`config.mk`:
```
export PLATFORM = ihp-sg13g2
export DESIGN_NAME = tap_tempo_detector
export DESIGN_NICKNAME = d
export VERILOG_FILES = /design/src/rtl/tap_tempo_pkg.sv /design/src/rtl/tap_tempo_detector_serial_divider_u32.sv /design/src/rtl/tap_tempo_detector.sv
export SDC_FILE = /design/constraint.sdc
export NUM_CORES = 1
export LEC_CHECK = 0
export BUFFER_PORTS_ARGS = -buffer_cell sg13g2_buf_2
export CAP_MARGIN = 40
export CORE_UTILIZATION = 30
export CTS_BUF_LIST = sg13g2_buf_4
export DETAILED_ROUTE_END_ITERATION = 12
export GPL_ROUTABILITY_DRIVEN = 0
export GPL_TIMING_DRIVEN = 0
export SKIP_LAST_GASP = 1
export SLEW_MARGIN = 40
export SYNTH_ARGS = -nofsm -noshare
export SYNTH_HDL_FRONTEND = slang
export SYNTH_HIERARCHICAL = 1
export SYNTH_SLANG_ARGS = --single-unit
```
`constraint.sdc`:
```
create_clock -name i_clk -period 2.3 [get_ports i_clk]
set_clock_uncertainty 0.15 [all_clocks]
set_input_delay 0 -clock i_clk [delete_from_list [all_inputs] [get_ports i_clk]]
set_output_delay 0 -clock i_clk [all_outputs]
set_load 0.02 [all_outputs]
```
`src/rtl/tap_tempo_pkg.sv`:
```
// Shared types and constants for the tap tempo detector: FSM states, divider
// iteration count and the tempo/period constant calculation.
package tap_tempo_pkg;

    typedef enum logic [1:0] {
        IDLE    = 2'd0,
        MEASURE = 2'd1,
        DIVIDE  = 2'd2
    } tap_state_e;

    localparam int DIV_ITERS = 32;

    typedef struct packed {
        logic [31:0] dividend;
        logic [31:0] p_min;
        logic [31:0] p_max;
    } tempo_consts_t;

    // Periods are in clock cycles per beat: the slowest tempo gives the longest period.
    function automatic tempo_consts_t calc_tempo_consts(input longint unsigned clk_hz,
                                                        input longint unsigned min_bpm,
                                                        input longint unsigned max_bpm);
        longint unsigned dividend;
        tempo_consts_t   c;
        dividend   = 60 * clk_hz;
        c.dividend = dividend[31:0];
        c.p_min    = 32'(dividend / max_bpm);
        c.p_max    = 32'(dividend / min_bpm);
        return c;
    endfunction

endpackage

```
`src/rtl/tap_tempo_detector_serial_divider_u32.sv`:
```
// Restoring serial divider: one quotient bit per cycle, fixed 32 iterations after
// the load cycle. o_done pulses in the cycle the final quotient is first visible.
module serial_divider_u32
    import tap_tempo_pkg::*;
(
    input  logic        i_clk,
    input  logic        i_reset,
    input  logic        i_start,
    input  logic [31:0] i_dividend,
    input  logic [31:0] i_divisor,
    output logic        o_busy,
    output logic        o_done,
    output logic [31:0] o_quotient
);

    logic [31:0] rem_q, rem_d;
    logic [31:0] quo_q, quo_d;
    logic [31:0] dvs_q, dvs_d;
    logic [5:0]  cnt_q, cnt_d;
    logic        busy_q, busy_d;
    logic        done_q, done_d;
    logic [32:0] trial;
    logic [32:0] diff;

    always_comb begin
        rem_d  = rem_q;
        quo_d  = quo_q;
        dvs_d  = dvs_q;
        cnt_d  = cnt_q;
        busy_d = busy_q;
        done_d = 1'b0;
        // Dividend bits shift out of the quotient register into the remainder MSB-first.
        trial  = {rem_q, quo_q[31]};
        diff   = trial - {1'b0, dvs_q};
        if (i_start && !busy_q) begin
            rem_d  = '0;
            quo_d  = i_dividend;
            dvs_d  = i_divisor;
            cnt_d  = 6'(DIV_ITERS);
            busy_d = 1'b1;
        end else if (busy_q) begin
            if (trial >= {1'b0, dvs_q}) begin
                rem_d = diff[31:0];
                quo_d = {quo_q[30:0], 1'b1};
            end else begin
                rem_d = trial[31:0];
                quo_d = {quo_q[30:0], 1'b0};
            end
            cnt_d = cnt_q - 6'd1;
            if (cnt_q == 6'd1) begin
                busy_d = 1'b0;
                done_d = 1'b1;
            end
        end
    end

    always_ff @(posedge i_clk or negedge i_reset) begin
        if (!i_reset) begin
            rem_q  <= '0;
            quo_q  <= '0;
            dvs_q  <= '0;
            cnt_q  <= '0;
            busy_q <= 1'b0;
            done_q <= 1'b0;
        end else begin
            rem_q  <= rem_d;
            quo_q  <= quo_d;
            dvs_q  <= dvs_d;
            cnt_q  <= cnt_d;
            busy_q <= busy_d;
            done_q <= done_d;
        end
    end

    assign o_busy     = busy_q;
    assign o_done     = done_q;
    assign o_quotient = quo_q;

endmodule

```
`src/rtl/tap_tempo_detector.sv`:
```
// Tap tempo detector: debounced tap button -> tap interval -> BPM via serial divide.
// Optional TAP_TEMPO_AVG_EN smooths the period with a 3/4 + 1/4 running filter.
module tap_tempo_detector
    import tap_tempo_pkg::*;
#(
    parameter int unsigned CLK_HZ       = 50_000_000,
    parameter int unsigned DEBOUNCE_CYC = 500_000,
    parameter int unsigned MIN_BPM      = 30,
    parameter int unsigned MAX_BPM      = 300,
    parameter int unsigned BPM_W        = 10
) (
    input  logic             i_clk,
    input  logic             i_reset,
    input  logic             i_btn_tap,
    output logic             o_tap,
    output logic [BPM_W-1:0] o_bpm,
    output logic             o_valid,
    output logic             o_reject
);

    localparam tempo_consts_t TC = calc_tempo_consts(CLK_HZ, MIN_BPM, MAX_BPM);
    localparam int unsigned P_MAX = TC.p_max;
    localparam int CNT_W = $clog2(P_MAX + 1);
    localparam int DB_W  = $clog2(DEBOUNCE_CYC + 1);
    localparam logic [CNT_W-1:0] P_MIN_C = CNT_W'(TC.p_min);
    localparam logic [CNT_W-1:0] P_MAX_C = CNT_W'(TC.p_max);
    localparam logic [CNT_W-1:0] CNT_ONE = CNT_W'(1);
    localparam logic [DB_W-1:0]  DB_LAST = DB_W'(DEBOUNCE_CYC - 1);

    logic             sync1_q, sync1_d;
    logic             sync2_q, sync2_d;
    logic             db_level_q, db_level_d;
    logic [DB_W-1:0]  db_cnt_q, db_cnt_d;
    tap_state_e       state_q, state_d;
    logic [CNT_W-1:0] cnt_q, cnt_d;
    logic [CNT_W-1:0] cnt_inc;
    logic [BPM_W-1:0] bpm_q, bpm_d;
    logic             tap;
    logic             accept;
    logic             reject;
    logic             valid;
    logic [BPM_W-1:0] quot_bpm;
    logic [31:0]      div_divisor;
    logic             div_busy;
    logic             div_done;
    logic [31:0]      div_quot;

    // A level change is accepted on the DEBOUNCE_CYC-th consecutive differing sample.
    always_comb begin
        sync1_d    = i_btn_tap;
        sync2_d    = sync1_q;
        db_level_d = db_level_q;
        db_cnt_d   = '0;
        tap        = 1'b0;
        if (sync2_q != db_level_q) begin
            if (db_cnt_q == DB_LAST) begin
                db_level_d = sync2_q;
                tap        = sync2_q;
            end else begin
                db_cnt_d = db_cnt_q + 1'b1;
            end
        end
    end

    // The quotient always fits for in-range intervals; saturation only guards the impossible case.
    assign quot_bpm = (|div_quot[31:BPM_W]) ? '1 : div_quot[BPM_W-1:0];

    // The counter holds k in the k-th cycle after a tap, so it reads the interval directly.
    always_comb begin
        state_d = state_q;
        cnt_d   = cnt_q;
        bpm_d   = bpm_q;
        accept  = 1'b0;
        reject  = 1'b0;
        valid   = 1'b0;
        cnt_inc = (cnt_q == P_MAX_C) ? cnt_q : cnt_q + 1'b1;
        case (state_q)
            IDLE: begin
                if (tap) begin
                    cnt_d   = CNT_ONE;
                    state_d = MEASURE;
                end
            end
            MEASURE: begin
                cnt_d = cnt_inc;
                if (tap) begin
                    cnt_d = CNT_ONE;
                    if (cnt_q < P_MIN_C) begin
                        reject = 1'b1;
                    end else begin
                        accept  = 1'b1;
                        state_d = DIVIDE;
                    end
                end else if (cnt_q == P_MAX_C) begin
                    cnt_d   = '0;
                    state_d = IDLE;
                end
            end
            DIVIDE: begin
                cnt_d = cnt_inc;
                if (tap) begin
                    cnt_d = CNT_ONE;
                end
                // A tap landing on the completion cycle restarts the count without a reject pulse.
                if (div_done) begin
                    valid   = 1'b1;
                    bpm_d   = quot_bpm;
                    state_d = MEASURE;
                end else begin
                    reject = tap;
                    if (!div_busy) begin
                        state_d = MEASURE;
                    end
                end
            end
            default: begin
                cnt_d   = '0;
                state_d = IDLE;
            end
        endcase
    end

`ifdef TAP_TEMPO_AVG_EN
    logic [CNT_W-1:0] filt_q, filt_d;
    logic             filt_vld_q, filt_vld_d;
    logic [CNT_W+1:0] filt_sum;
    logic [CNT_W-1:0] period_sel;

    always_comb begin
        filt_sum   = (CNT_W+2)'({filt_q, 1'b0}) + (CNT_W+2)'(filt_q) + (CNT_W+2)'(cnt_q);
        period_sel = filt_vld_q ? filt_sum[CNT_W+1:2] : cnt_q;
        filt_d     = filt_q;
        filt_vld_d = filt_vld_q;
        if (state_d == IDLE) begin
            filt_d     = '0;
            filt_vld_d = 1'b0;
        end else if (accept) begin
            filt_d     = period_sel;
            filt_vld_d = 1'b1;
        end
    end

    always_ff @(posedge i_clk or negedge i_reset) begin
        if (!i_reset) begin
            filt_q     <= '0;
            filt_vld_q <= 1'b0;
        end else begin
            filt_q     <= filt_d;
            filt_vld_q <= filt_vld_d;
        end
    end

    assign div_divisor = {{(32-CNT_W){1'b0}}, period_sel};
`else
    assign div_divisor = {{(32-CNT_W){1'b0}}, cnt_q};
`endif

    serial_divider_u32 u_div (
        .i_clk      (i_clk),
        .i_reset    (i_reset),
        .i_start    (accept),
        .i_dividend (TC.dividend),
        .i_divisor  (div_divisor),
        .o_busy     (div_busy),
        .o_done     (div_done),
        .o_quotient (div_quot)
    );

    always_ff @(posedge i_clk or negedge i_reset) begin
        if (!i_reset) begin
            sync1_q    <= 1'b0;
            sync2_q    <= 1'b0;
            db_level_q <= 1'b0;
            db_cnt_q   <= '0;
            state_q    <= IDLE;
            cnt_q      <= '0;
            bpm_q      <= '0;
        end else begin
            sync1_q    <= sync1_d;
            sync2_q    <= sync2_d;
            db_level_q <= db_level_d;
            db_cnt_q   <= db_cnt_d;
            state_q    <= state_d;
            cnt_q      <= cnt_d;
            bpm_q      <= bpm_d;
        end
    end

    // o_bpm shows the new quotient in the same cycle as the o_valid pulse.
    assign o_tap    = tap;
    assign o_valid  = valid;
    assign o_reject = reject;
    assign o_bpm    = valid ? quot_bpm : bpm_q;

endmodule
```
* Yosys cells after proc, flatten, opt, wreduce, memory -nomap -nowiden
Cells that the tools add are included.
Storage, ports and cells: register bits 160, bits of input ports 3, word-level logic and storage cells 79
Operators by class: add/sub/neg operators 4, order comparisons 2, equality and inequality tests 10, muxes and demuxes 42, reductions and logical operators 8
Operators by type and width (count):
- 32-bit 2-to-1 mux | 5
- 27-bit 2-to-1 mux | 5
- 27-bit one-hot mux with 3 select lines | 1
- 19-bit 2-to-1 mux | 2
- 33-bit by 27-bit >= comparator with 1-bit output | 1
- 32-bit by 27-bit subtractor with 32-bit output | 1
- 27-bit by 1-bit adder with 27-bit output (second input constant) | 1
- 27-bit == test (second input constant) | 1
- 27-bit by 24-bit < comparator with 1-bit output (second input constant) | 1
- 22-bit OR reduction | 1
- 10-bit 2-to-1 mux | 2
- 19-bit by 1-bit adder with 19-bit output (second input constant) | 1
- 19-bit == test (second input constant) | 1
- 1-bit 2-to-1 mux | 17
- 2-bit 2-to-1 mux | 6
- 6-bit 2-to-1 mux | 2
- 3-bit inequality test (second input constant) | 3
- 6-bit by 1-bit == test with 1-bit output (second input constant) | 1
- 2-bit one-hot mux with 3 select lines | 1
- 6-bit by 1-bit subtractor with 6-bit output (second input constant) | 1
- 2-bit AND reduction | 2
- 4-bit AND reduction | 1
- 2-bit by 1-bit == test with 1-bit output (second input constant) | 1
- 2-bit == test (second input constant) | 1
- other kinds (7) | 7

* Depth between registers and ports, before layout
Gate-level depths: netlist of the first run.
depth after elaboration 7, mapped depth 16, depth with buffers taken out 12

* Modules after synthesis
Netlist of the first run, hierarchy kept.
By module, submodules not included:
- serial_divider_u32 | instances 1, cells each 828, area an instance 12194.2 µm²
- tap_tempo_detector | instances 1, cells each 404, area an instance 6551.8 µm²

* Worst setup path after synthesis of the first run
Ideal clock, no wire load.
path kind register to register, start register u_div.dvs_q[3], end register u_div.rem_q[19], data arrival time 1.987 ns, data required time 2.031 ns, path slack 0.044 ns, cell stages (with the launch flop) 16, path through dfrbpq_1 > nand2b_2 > a221oi_1 > or4_2 > a21o_2 > nand4_1 > nand4_1 > nand4_1 > buf_4 > o21ai_1 > a21oi_2 > buf_8 > or2_2 > buf_8 > or4_1 > nand3_1
On the way: longest elaborated chain between the ends 4, elaborated cells between the ends (all ways) 5, those cells by class add/sub (1); order compare (1); mux (3)
Ends and longest elaborated chain:
- start, declared | line tap_tempo_detector_serial_divider_u32.sv:18 | logic [31:0] dvs_q, dvs_d;
- start signal, assigned | line tap_tempo_detector_serial_divider_u32.sv:68 | dvs_q <= dvs_d;
- 32-bit by 27-bit subtractor with 32-bit output / 33-bit by 27-bit >= comparator with 1-bit output (equally long branches) | line tap_tempo_detector_serial_divider_u32.sv:34, tap_tempo_detector_serial_divider_u32.sv:42
- 32-bit 2-to-1 mux (*) | line tap_tempo_detector_serial_divider_u32.sv:42 | if (trial >= {1'b0, dvs_q}) begin
- 32-bit 2-to-1 mux (*) | line tap_tempo_detector_serial_divider_u32.sv:41 | end else if (busy_q) begin
- 32-bit 2-to-1 mux (*) | line tap_tempo_detector_serial_divider_u32.sv:35 | if (i_start && !busy_q) begin
- end signal, assigned | line tap_tempo_detector_serial_divider_u32.sv:66 | rem_q <= rem_d;
- end, declared | line tap_tempo_detector_serial_divider_u32.sv:16 | logic [31:0] rem_q, rem_d;
Mark *: on every way between the ends. The rest lies on a longest branch, timed or not. The select of a mux whose other input is x is not followed. A chain may end at the register's enable or synchronous reset.

* Worst setup path in the final report of the first run
start register u_div.dvs_q[5], end register u_div.rem_q[28]
The elaborated chain is that of the path after synthesis.

==> results.ini, run 1 <==
[run_status]
outcome=finished, violations left
violated_checks=fanout limit, setup timing

[drt]
totalWireLength_um=37500
drtAntennaViolNets=0
remaining_drc_errors=0
drtPass1Iterations=5
wire_per_inst_um=25.7
routed_via_density=6.48
initialDrtViolationCount=669
via_count=9428

[clock_network]
clkLatencyLatePin_ps=410
clock_tree.htree_level_count=5
cts.root.buffer_cell=sg13g2_buf_4
clock_tree.buffer_depth=3
clk_transition_reported_paths_ps=50
cts_tree=built
cts.sink_count=165
cts_inserted_buffers=49

[die]
design.portCount=16
area_enclosed_by_the_die_boundary_sq_um=81200
fp.coreArea_sq_um=61300
die_y_um=285
placement_rows=65
tap-cell-count=0
die_x_um=285
initial_utilization_pct=30.6

[global_routing]
grt_pass1_vias=9199
grt_max_degree=17
track_usage_pct=6.09
grt_first_pass_wirelength_um=59900
initial_antenna_violation_count=0
grt.overflow.total=0

[critical_path]
worstPathBufferInverterCount=6
reg2regPathDepth=18
worst_setup_path_start_kind=flip-flop
critical_path.reg2reg.startpoint=u_div/dvs_q[5]
worst_path_dominant_cell_family=simple AND/OR/NAND/NOR gates
worstPathCellList=buf_4, nor2b_1, nor3_1, or4_2, a21o_2, nand4_1, buf_4, nand4_1, nand4_1, buf_4, o21ai_1, buf_2, a21oi_2, buf_8, or2_2, buf_1, or4_2, nand3_1
cp_data_arrival_time_ps=2590
crit_start=u_div/dvs_q[5]
cpMaxStageDelayCell=sg13g2_or4_2
path_class=flip-flop to flip-flop
regToRegEndpoint=u_div/rem_q[28]
path_max_fanout=6
cpPeakStageDelay_ps=250
critPathCaptureType=flip-flop
crit_end=u_div/rem_q[28]
reg2reg_setup_slack_ps=-160
timing.critical_path.depth=18
required_ps=2430

[placed_design]
buffer_ports.inserted=15
post_placement_cell_area_sq_um=19800
place_worst_setup_slack_ps=-664
detailed_place_hpwl_um=28000

[synthesis]
mappedNetlistArea_sq_um=18700
synth_sequential_area_ratio_pct=43.1
yosys_warning_total=4
synth.avg_cell_area_sq_um=15.2
synth.area.top_cells=sg13g2_dfrbpq_1 (43%), sg13g2_o21ai_1 (5.0%), sg13g2_nand2_1 (4.6%)
synth_top_area_share_pct=43.1
synth_seq_cells=165
synthCells=1232
netlist-cell-type-count=43
synth_top_area_cell=sg13g2_dfrbpq_1

[cells_and_area]
antenna_cells_inserted=0
share_of_final_layout_standard_cells_stronger_than_drive_strength_1_pct=13.8
final_cell_area_sq_um=21300
layout.core_utilization_pct=34.8
synthToLayoutAreaGrowth_pct=13.7
finish.net_count=1455

[sta]
pins_over_their_fanout_limit=1
max_clock_freq_mhz=406
unrepaired_setup_endpoints_after_global_routing=yes
slew_headroom_pct=82.2
layout_worst_path_cycle_share_pct=107
setup_viol=32
worst_path_setup_slack_after_routing_ps=-160
holdWs_ps=75.9
slew_viol_final=0
totalNegativeSetupSlack_ps=-3190
worst_slew_pin_slew_ps=446
finalCriticalPeriod_ps=2460
report.final.hold_viol_count=0

[flow_run]
cap_viol_max_count=0

[power]
pleak_nw=2600
ir_worst_vdd_mv=4.08
powerDensity_nw_per_um2=252

[min_path]
hp-class=flip-flop to flip-flop

final cells by class:
cell class,count,area (sq um)
Buffer,91,1050
Clock buffer,49,711
Clock inverter,5,27.2
Fill cell,3971,40000
Inverter,72,394
Multi-Input combinational cell,902,9470
Sequential cell,165,8090
Tie cell,37,269
Timing Repair Buffer,134,1310
Yosys cell counts:
cell type and count:
sg13g2_nor3_2 1, sg13g2_or2_1 7, sg13g2_nor2_2 2, sg13g2_inv_1 71
sg13g2_a22oi_1 11, sg13g2_nand2b_1 42, sg13g2_nand3_1 37, sg13g2_or4_2 3
sg13g2_nor2_1 85, sg13g2_xnor2_1 57, sg13g2_inv_2 1, sg13g2_nor2b_1 60
sg13g2_nand4_1 37, sg13g2_a21oi_2 11, sg13g2_and4_1 5, sg13g2_o21ai_1 104
sg13g2_or3_1 4, sg13g2_mux2_1 46, sg13g2_mux2_2 1, sg13g2_and3_1 5
sg13g2_or3_2 1, sg13g2_nor3_1 60, sg13g2_and2_1 10, sg13g2_nand2_1 120
sg13g2_a21o_2 1, sg13g2_nand2b_2 1, sg13g2_tiehi 1, sg13g2_tielo 1
sg13g2_nor4_2 5, sg13g2_buf_1 55, sg13g2_a221oi_1 8, sg13g2_buf_16 2
sg13g2_buf_2 12, sg13g2_dfrbpq_1 165, sg13g2_xor2_1 21, sg13g2_a21o_1 6
sg13g2_or2_2 2, sg13g2_or4_1 5, sg13g2_nor4_1 50, sg13g2_buf_4 8
sg13g2_a21oi_1 83, sg13g2_buf_8 14, sg13g2_nand3b_1 11
flip-flops by register name (all words and copies together) (netlist names):
signal,flops
u_div/o_done,1
u_div/o_busy,1
db_level_q,1
state_q,2
u_div/rem_q,32
u_div/o_quotient,32
cnt_q,27
sync2_q,1
sync1_q,1
u_div/cnt_q,6
db_cnt_q,19
u_div/dvs_q,32
bpm_q,10
power by group:
group	total, mW	switching [mW]	internal, mW
clock network	1.51	0.727	0.785
registers	3.79	0.00333	3.79
logic	0.0676	0.0532	0.0142
total	5.38	0.784	4.59
worst min-delay path by stage:
stage | startpoint | endpoint | slack, ps | cells after the start
after floorplan | i_btn_tap | sync1_q | -120 | 0
after global placement | i_btn_tap | sync1_q | -60 | 1
after detailed placement | i_btn_tap | sync1_q | -60 | 1
after CTS | sync1_q | sync2_q | 70 | 0
after global routing | sync1_q | sync2_q | 80 | 0
final | sync1_q | sync2_q | 80 | 0
per-stage QoR:
stage / power (mW) / cells
4_1_cts: 5.39 / 1449
5_1_grt: 5.52 / 1455
2_1_floorplan: 3.85 / 1267
3_3_place_gp: 3.91 / 1282
3_5_place_dp: 3.90 / 1370
6_report: 5.38 / 1455
layer usage:
layer,GRT usage [%],vias up,routed length [um]
Metal5,0,-,9
Metal4,0.201,4,1740
Metal3,9.63,291,16500
Metal2,15.1,4356,19200
Metal1,-,4777,-
what timing repair did:
| action | 4_1_cts | 5_1_grt |
|---|---|---|
| setup endpoints to repair | 99 | 91 |
| hold endpoints to repair | 6 | 0 |
| resized for setup | 63 | 23 |
| pin swaps | 34 | 9 |
| setup buffers | 22 | 6 |
| hold buffers | 3 | 0 |
layout by cell type, fill, tap and decap left out, drive strengths merged, types with 7 or more instances in the layout:
cell,n
or4,8
nand3,37
a21oi,94
nor4,55
tielo,25
buf,271
nor2b,60
a221oi,8
nand3b,11
nor3,61
xnor2,57
dfrbpq,165
or2,9
a22oi,11
nand2b,43
nand2,120
mux2,47
o21ai,104
nor2,87
a21o,7
xor2,21
and2,10
tiehi,12
inv,77
nand4,37
cells by family after synthesis:
logic type,after synthesis,synth area share (%)
compound gates,224,11.6
other cells,2,0.0774
xor+xnor,78,6.04
mux,47,4.56
simple gates,553,26.9
buf+inv,163,7.68
flops,165,43.1
(Power assumes the default switching activity.)
==> run 2: changes to the inputs <==
--- a/config.mk
+++ b/config.mk
@@ -5,6 +5,7 @@
 export SDC_FILE = /design/constraint.sdc
 export NUM_CORES = 1
 export LEC_CHECK = 0
+export ABC_AREA = 1
 export BUFFER_PORTS_ARGS = -buffer_cell sg13g2_buf_2
 export CAP_MARGIN = 40
 export CORE_UTILIZATION = 30
==> run 2 against run 1 <==
The flow still finishes with violations (fanout limit, setup timing). Worst hold slack lost 24 ps. Critical path type unchanged. Combinational power increased by 58%. Area after synthesis fell by 9.0%. Critical path depth rose by 19. Sequential power is essentially flat. Non-clock buffer count decreased by 73. Global-route usage down 0.80 points. Clock power is essentially flat. Via count shrank 15%. Sequential share of layout area grew 4.2 points. Worst setup slack got worse by 390 ps. Largest power group unchanged. Flip-flop and latch count unchanged.
==> results.ini, run 2 <==
[sta]
totalNegativeSetupSlack_ps=-15820  ; -12630 ps
finalCriticalPeriod_ps=2850  ; +393 ps
pins_over_their_fanout_limit=1  ; unchanged
max_clock_freq_mhz=350  ; -14%
holdWs_ps=51.9  ; -24.0 ps
worst_path_setup_slack_after_routing_ps=-554  ; -393 ps
report.final.hold_viol_count=0  ; unchanged
layout_worst_path_cycle_share_pct=124  ; +17 points
worst_slew_pin_slew_ps=335  ; -111 ps
slew_viol_final=0  ; unchanged
unrepaired_setup_endpoints_after_global_routing=yes
setup_viol=33  ; +3.1%
slew_headroom_pct=86.6  ; +4.4 points

[cells_and_area]
finish.net_count=1389  ; -4.5%
share_of_final_layout_standard_cells_stronger_than_drive_strength_1_pct=13.2  ; -0.64 points
layout.filler_cells=3635  ; -8.5%
ff_latch_area_sq_um=8100  ; about the same
layout_common_cells=sg13g2_nand2_1 (253), sg13g2_dfrbpq_1 (157), sg13g2_nor2_1 (142)
synthToLayoutAreaGrowth_pct=12.7
antenna_cells_inserted=0  ; unchanged
layout.cells.most_common=sg13g2_nand2_1
instances_no_fill=1389  ; -4.5%
multi_input_area_sq_um=7630  ; -19%

[synthesis]
synth_common_cells=sg13g2_nand2_1 (257), sg13g2_dfrbpq_1 (165), sg13g2_nor2_1 (145), sg13g2_inv_1 (138), sg13g2_nand3_1 (72)
synth-compound-area-share_pct=9.04  ; -2.6 points
synth_sequential_area_ratio_pct=47.4  ; +4.3 points
synth_comb_area_leader=simple AND/OR/NAND/NOR gates
synth_ff_type=sg13g2_dfrbpq_1
mappedNetlistArea_sq_um=17100  ; -9.0%
synth_top_area_share_pct=47.4  ; +4.3 points
synth_mux_area_share_pct=2.02  ; -2.5 points
synth_most_common_cell=sg13g2_nand2_1
yosys_warning_total=4  ; unchanged
synth_top_area_cell=sg13g2_dfrbpq_1
yosys.area_share.xor_xnor_pct=2.64  ; -3.4 points
synth_seq_cells=165  ; unchanged
synthCells=1188  ; -3.6%
synth.avg_cell_area_sq_um=14.4  ; -5.7%
netlist-cell-type-count=35  ; -19%
post_synthesis_share_of_cell_area_spent_on_and_or_nand_and_nor_gates_pct=30.9  ; +4.0 points
synth.area.top_cells=sg13g2_dfrbpq_1 (47%), sg13g2_nand2_1 (11%), sg13g2_nor2_1 (6.2%)

[flow_run]
cap_viol_max_count=0  ; unchanged

[drt]
drtAntennaViolNets=0  ; unchanged
drtPass1Iterations=4  ; -1
totalWireLength_um=30200  ; -19%
remaining_drc_errors=0  ; unchanged
routed_via_density=5.74  ; -11%
wire_per_inst_um=21.7  ; -16%
initialDrtViolationCount=357  ; -47%
via_count=7968  ; -15%

[die]
fp.coreArea_sq_um=55800  ; -9.0%
die_y_um=273  ; -4.1%
design.portCount=16  ; unchanged
placement_rows=62  ; -4.6%
tap-cell-count=0  ; unchanged
initial_utilization_pct=30.6  ; about the same
area_enclosed_by_the_die_boundary_sq_um=74800  ; -8.0%
die_x_um=273  ; -4.1%

[min_path]
hold-path-cell-count=0  ; unchanged
hp-class=flip-flop to flip-flop
min_to=sync2_q
worst_hold_startpoint=sync1_q

[critical_path]
critPathCaptureType=flip-flop
critical_path.reg2reg.startpoint=u_div/rem_q[0]
worst_path_dominant_cell_family=simple AND/OR/NAND/NOR gates
reg2regPathDepth=37  ; +19
cpPeakStageDelay_ps=220  ; -30 ps
worstPathBufferInverterCount=7  ; +1
cpMaxStageDelayCell=sg13g2_dfrbpq_2
regToRegEndpoint=u_div/rem_q[29]
path_max_fanout=4  ; -2
path_class=flip-flop to flip-flop
cp_data_arrival_time_ps=2980  ; +390 ps
required_ps=2430  ; about the same
reg2reg_setup_slack_ps=-550  ; -390 ps
cp_common_cell=sg13g2_nand2_2
worst_setup_path_start_kind=flip-flop

[power]
comb_power_share_pct=2.0  ; +0.7 points
p_int_mw=4.61  ; +0.52%
powerDensity_nw_per_um2=282  ; +12%
pwr-share-seq_pct=70.2  ; -0.4 points
switching_share_pct=14.7  ; +0.15 points
pleak_nw=2370  ; -8.5%
share_clk_of_total_power_pct=27.9  ; -0.3 points
ir_worst_vdd_mv=4.79  ; +17%
p_switching_uw=797  ; +1.7%

[run_status]
violated_checks=fanout limit, setup timing
outcome=finished, violations left

[placed_design]
place_inst=1303  ; -4.9%
detailed_place_hpwl_um=22800  ; -19%
buffer_ports.inserted=15  ; unchanged

[clock_network]
clock_tree.buffer_depth=3  ; unchanged
clock_tree.htree_level_count=5  ; unchanged
cts.root.buffer_cell=sg13g2_buf_4
cts_inserted_buffers=49  ; unchanged
clkLatencyLatePin_ps=390  ; -20 ps
cts_tree=built
cts.sink_count=165  ; unchanged
clk_transition_reported_paths_ps=40  ; about the same

[global_routing]
initial_antenna_violation_count=0  ; unchanged
grt_pass1_vias=7890  ; -14%
track_usage_pct=5.29  ; -0.80 points
grt.overflow.total=0  ; unchanged
grt_first_pass_wirelength_um=48200  ; -20%
grt_max_degree=17  ; unchanged

## run 2: per-stage QoR
step,instance area (sq um),util [%],setup WS [ps],power (mW)
finish,19200,34.5,-554,5.41
global route,19200,34.5,-799,5.56
CTS,18800,33.6,-611,5.42
detailed placement,17900,32.1,-786,3.94
global placement,17400,31.3,-460,3.94
floorplan,17300,-,-161,3.88
## run 2: how the worst max path moves through the flow
stage               slack (ps)            from               to  cells after the start
global route              -800  u_div/dvs_q[0]  u_div/rem_q[29]                     36
global placement          -460  u_div/dvs_q[0]  u_div/rem_q[11]                     36
finish                    -550  u_div/rem_q[0]  u_div/rem_q[29]                     37
CTS                       -610  u_div/dvs_q[1]  u_div/rem_q[11]                     37
detailed placement        -790  u_div/dvs_q[1]  u_div/rem_q[18]                     37
floorplan                 -160  u_div/rem_q[0]   u_div/rem_q[0]                     38
## run 2: cell families (layout without fill, tap and decap cells)
group | count (synthesis) | in the layout
compound gates | 151 | 151
xor+xnor | 31 | 31
buf+inv | 180 | 346
flops | 165 | 165
mux | 19 | 19
other cells | 2 | 37
simple gates | 640 | 640
## run 2: power by group through the flow
stage / clock (mW) / sequential [mW] / combinational, mW
global placement: 0 / 3.86 / 0.0775
global route: 1.65 / 3.79 / 0.119
finish: 1.51 / 3.80 / 0.107
floorplan: 0 / 3.85 / 0.0346
CTS: 1.53 / 3.80 / 0.0983
detailed placement: 0 / 3.84 / 0.0937
## run 2: cell type report
| type | instances | area share [%] |
|---|---|---|
| plain buffers | 40 | 3.01 |
| clock buffers | 49 | 3.70 |
| inverters | 140 | 4.04 |
| multi-input cells | 841 | 39.7 |
| flip-flops and latches | 165 | 42.1 |
| tie cells | 37 | 1.40 |
| clock inverters | 5 | 0.142 |
| repair buffers | 112 | 5.88 |
## run 2: timing repair
| item | CTS | global route |
|---|---|---|
| gates cloned | 0 | 0 |
| pin swaps | 0 | 14 |
| endpoints found under the hold margin | 4 | 0 |
| gates resized for setup | 9 | 40 |
| hold buffers | 3 | 0 |
| setup buffers | 4 | 26 |
| endpoints found under the setup margin | 55 | 91 |
## run 2: routing by layer
metal / wire length, um / track usage [%] / vias to the layer above / part of all wire, %
Metal4: 705 / 0 / 0 / 2.3
Metal2: 16200 / 12.6 / 3520 / 54
Metal1: - / - / 4311 / -
Metal5: 0 / 0 / - / 0
Metal3: 13300 / 8.89 / 137 / 44
## run 2: worst register-to-register path, delay by kind of cell (launching register included)
kind,cells,stage delay [ps]
flip-flops,1,220
buffers and inverters,7,410
AO/OA/AOI/OAI,3,180
AND/OR/NAND/NOR,26,1650
XOR/XNOR,1,100
==> run 3: changes to the inputs <==
--- a/config.mk
+++ b/config.mk
@@ -13,7 +13,6 @@
 export DETAILED_ROUTE_END_ITERATION = 12
 export GPL_ROUTABILITY_DRIVEN = 0
 export GPL_TIMING_DRIVEN = 0
-export SKIP_LAST_GASP = 1
 export SLEW_MARGIN = 40
 export SYNTH_ARGS = -nofsm -noshare
 export SYNTH_HDL_FRONTEND = slang
==> constraint.sdc (replaced) <==
create_clock -name i_clk -period 2.3 [get_ports i_clk]
set_clock_uncertainty 0.15 [all_clocks]
set_input_delay 0.115 -clock i_clk [delete_from_list [all_inputs] [get_ports i_clk]]
set_output_delay 0.115 -clock i_clk [all_outputs]
set_load 0.02 [all_outputs]
==> run 3 against run 2 <==
The run still ends with fanout limit, setup timing unresolved. Count of clock-buffer cells in the layout is the same. Critical path depth is the same. Design area shrank 0.36%. Via count is essentially flat. Maximum frequency shrank 0.66%. Worst setup slack lost 19 ps. Clock power is essentially flat. Non-clock buffer count shrank 3. Global-route usage is essentially flat.
==> results.ini, run 3 (synthesis results as in run 2) <==
[run_status]
outcome=finished, violations left
violated_checks=fanout limit, setup timing

[critical_path]
timing.critical_path.depth=37  ; unchanged
path_class=flip-flop to flip-flop
cpPeakStageDelay_ps=220  ; about the same
reg2regPathDepth=37  ; unchanged
required_ps=2420  ; about the same
cp_common_cell=sg13g2_nand2_2
cpMaxStageDelayCell=sg13g2_dfrbpq_2
path_max_fanout=4  ; unchanged
worstPathBufferInverterCount=7  ; unchanged
worst_setup_path_start_kind=flip-flop
cp_data_arrival_time_ps=3000  ; +20 ps
critPathCaptureType=flip-flop
worst_path_dominant_cell_family=simple AND/OR/NAND/NOR gates

[global_routing]
track_usage_pct=5.30  ; +0.0077 points
grt_first_pass_wirelength_um=48200  ; about the same
grt.overflow.total=0  ; unchanged
grt_max_degree=17  ; unchanged
grt_pass1_vias=7880  ; -0.13%
initial_antenna_violation_count=0  ; unchanged

[clock_network]
cts_inserted_buffers=49  ; unchanged
clk_transition_reported_paths_ps=40  ; about the same
clock_tree.buffer_depth=3  ; unchanged
cts.root.buffer_cell=sg13g2_buf_4
clock_tree.htree_level_count=5  ; unchanged
clkLatencyLatePin_ps=390  ; about the same
cts.sink_count=165  ; unchanged
cts_tree=built

[sta]
report.final.hold_viol_count=0  ; unchanged
layout_worst_path_cycle_share_pct=125  ; +0.82 points
slew_headroom_pct=86.3  ; -0.36 points
totalNegativeSetupSlack_ps=-16270  ; -448 ps
unrepaired_setup_endpoints_after_global_routing=yes
max_clock_freq_mhz=348  ; -0.66%
pins_over_their_fanout_limit=1  ; unchanged
setup_viol=33  ; unchanged
finalCriticalPeriod_ps=2870  ; +18.8 ps
worst_slew_pin_slew_ps=344  ; +9.00 ps
worst_path_setup_slack_after_routing_ps=-572  ; -18.8 ps
slew_viol_final=0  ; unchanged

[die]
fp.coreArea_sq_um=55800  ; unchanged
initial_utilization_pct=30.6  ; unchanged
area_enclosed_by_the_die_boundary_sq_um=74800  ; unchanged
placement_rows=62  ; unchanged
design.portCount=16  ; unchanged
tap-cell-count=0  ; unchanged
die_x_um=273  ; unchanged
die_y_um=273  ; unchanged

[drt]
maxUsedRoutingLayer=Metal5
initialDrtViolationCount=360  ; +0.84%
wire_per_inst_um=21.7  ; -0.28%
via_count=7973  ; +0.063%
routed_via_density=5.75  ; +0.28%
drtAntennaViolNets=0  ; unchanged
totalWireLength_um=30100  ; -0.50%
drtPass1Iterations=4  ; unchanged
remaining_drc_errors=0  ; unchanged
route.metal4.wl_um=779  ; +10%
metal2_wire_length_um=16000  ; -1.2%
metal3_routed_wirelength_um=13300  ; -0.31%

[power]
powerDensity_nw_per_um2=283  ; +0.34%
comb_power_share_pct=1.9  ; about the same
finalPower_mw=5.41  ; about the same
share_clk_of_total_power_pct=27.9  ; about the same
pleak_nw=2380  ; +0.16%
p_switching_uw=798  ; +0.13%
ir_worst_vdd_mv=4.38  ; -8.5%
p_int_mw=4.61  ; about the same
pwr-share-seq_pct=70.2  ; about the same
switching_share_pct=14.7  ; +0.021 points

[cells_and_area]
instances_no_fill=1386  ; -0.22%
antenna_cells_inserted=0  ; unchanged
multi_input_area_sq_um=7630  ; about the same
ff_latch_area_sq_um=8100  ; unchanged
finish.net_count=1386  ; -0.22%
share_of_final_layout_standard_cells_stronger_than_drive_strength_1_pct=13.1  ; -0.12 points
synthToLayoutAreaGrowth_pct=12.3
layout.cells.most_common=sg13g2_nand2_1
layout_common_cells=sg13g2_nand2_1 (254), sg13g2_dfrbpq_1 (157), sg13g2_nor2_1 (143)
layout.filler_cells=3634  ; -0.028%

[placed_design]
buffer_ports.inserted=15  ; unchanged
place_inst=1303  ; unchanged
detailed_place_hpwl_um=22800  ; unchanged

[min_path]
hp-class=input port to asynchronous set/reset pin

[flow_run]
cap_viol_max_count=0  ; unchanged

-- run 3: layer usage --
layer / track usage [%] / vias to the layer above
Metal2: 12.6 / 3524
Metal5: 0 / -
Metal3: 8.90 / 141
Metal1: - / 4306
Metal4: 0 / 2
-- run 3: worst register-to-register path: cells and delay by family (launching register included) --
| family | cells | stage delay, ps |
|---|---|---|
| AO/OA/AOI/OAI | 3 | 190 |
| XOR/XNOR | 1 | 110 |
| AND/OR/NAND/NOR | 26 | 1650 |
| buffers and inverters | 7 | 410 |
| flip-flops | 1 | 220 |
-- run 3: what timing repair did --
item,CTS,global route
resized for setup,28,18
setup buffers,4,23
endpoints found under the setup margin,55,60
hold endpoints to repair,1,1
hold buffers,1,1
pin swaps,1,5
-- run 3: metrics by stage --
stage / hold slack [ps] / worst slack (ps) / instance area (sq um) / util [%]
floorplan: -2.77 / -161 / 17300 / -
global placement: 37.4 / -460 / 17400 / 31.3
detailed placement: 39.4 / -786 / 17900 / 32.1
CTS: 12.7 / -535 / 18900 / 33.9
global route: 30.3 / -804 / 19200 / 34.3
finish: 10.6 / -572 / 19200 / 34.3
-- run 3: power by group through the flow --
stage / combinational [mW] / clock (mW) / sequential (mW)
finish: 0.104 / 1.51 / 3.80
global route: 0.116 / 1.65 / 3.79
CTS: 0.101 / 1.53 / 3.80
detailed placement: 0.0937 / 0 / 3.84
global placement: 0.0775 / 0 / 3.86
floorplan: 0.0346 / 0 / 3.85
-- run 3: final cells by class --
cell class / count / share of cell area [%]
inverters: 140 / 4.05
plain buffers: 40 / 3.02
repair buffers: 109 / 5.58
clock buffers: 49 / 3.71
flip-flops and latches: 165 / 42.3
multi-input cells: 841 / 39.8
tie cells: 37 / 1.40
clock inverters: 5 / 0.142
-- run 3: path summary, 6_finish.rpt --
| check | startpoint | end | slack, ps |
|---|---|---|---|
| min reg2reg | sync1_q | sync2_q | 50 |
| max in group asynchronous | i_reset | u_div/dvs_q[26] | 1240 |
| max | u_div/rem_q[0] | u_div/rem_q[29] | -570 |
| min in group i_clk | sync1_q | sync2_q | 50 |
| max reg2reg | u_div/rem_q[0] | u_div/rem_q[29] | -570 |
| min | i_reset | u_div/rem_q[4] | 10 |
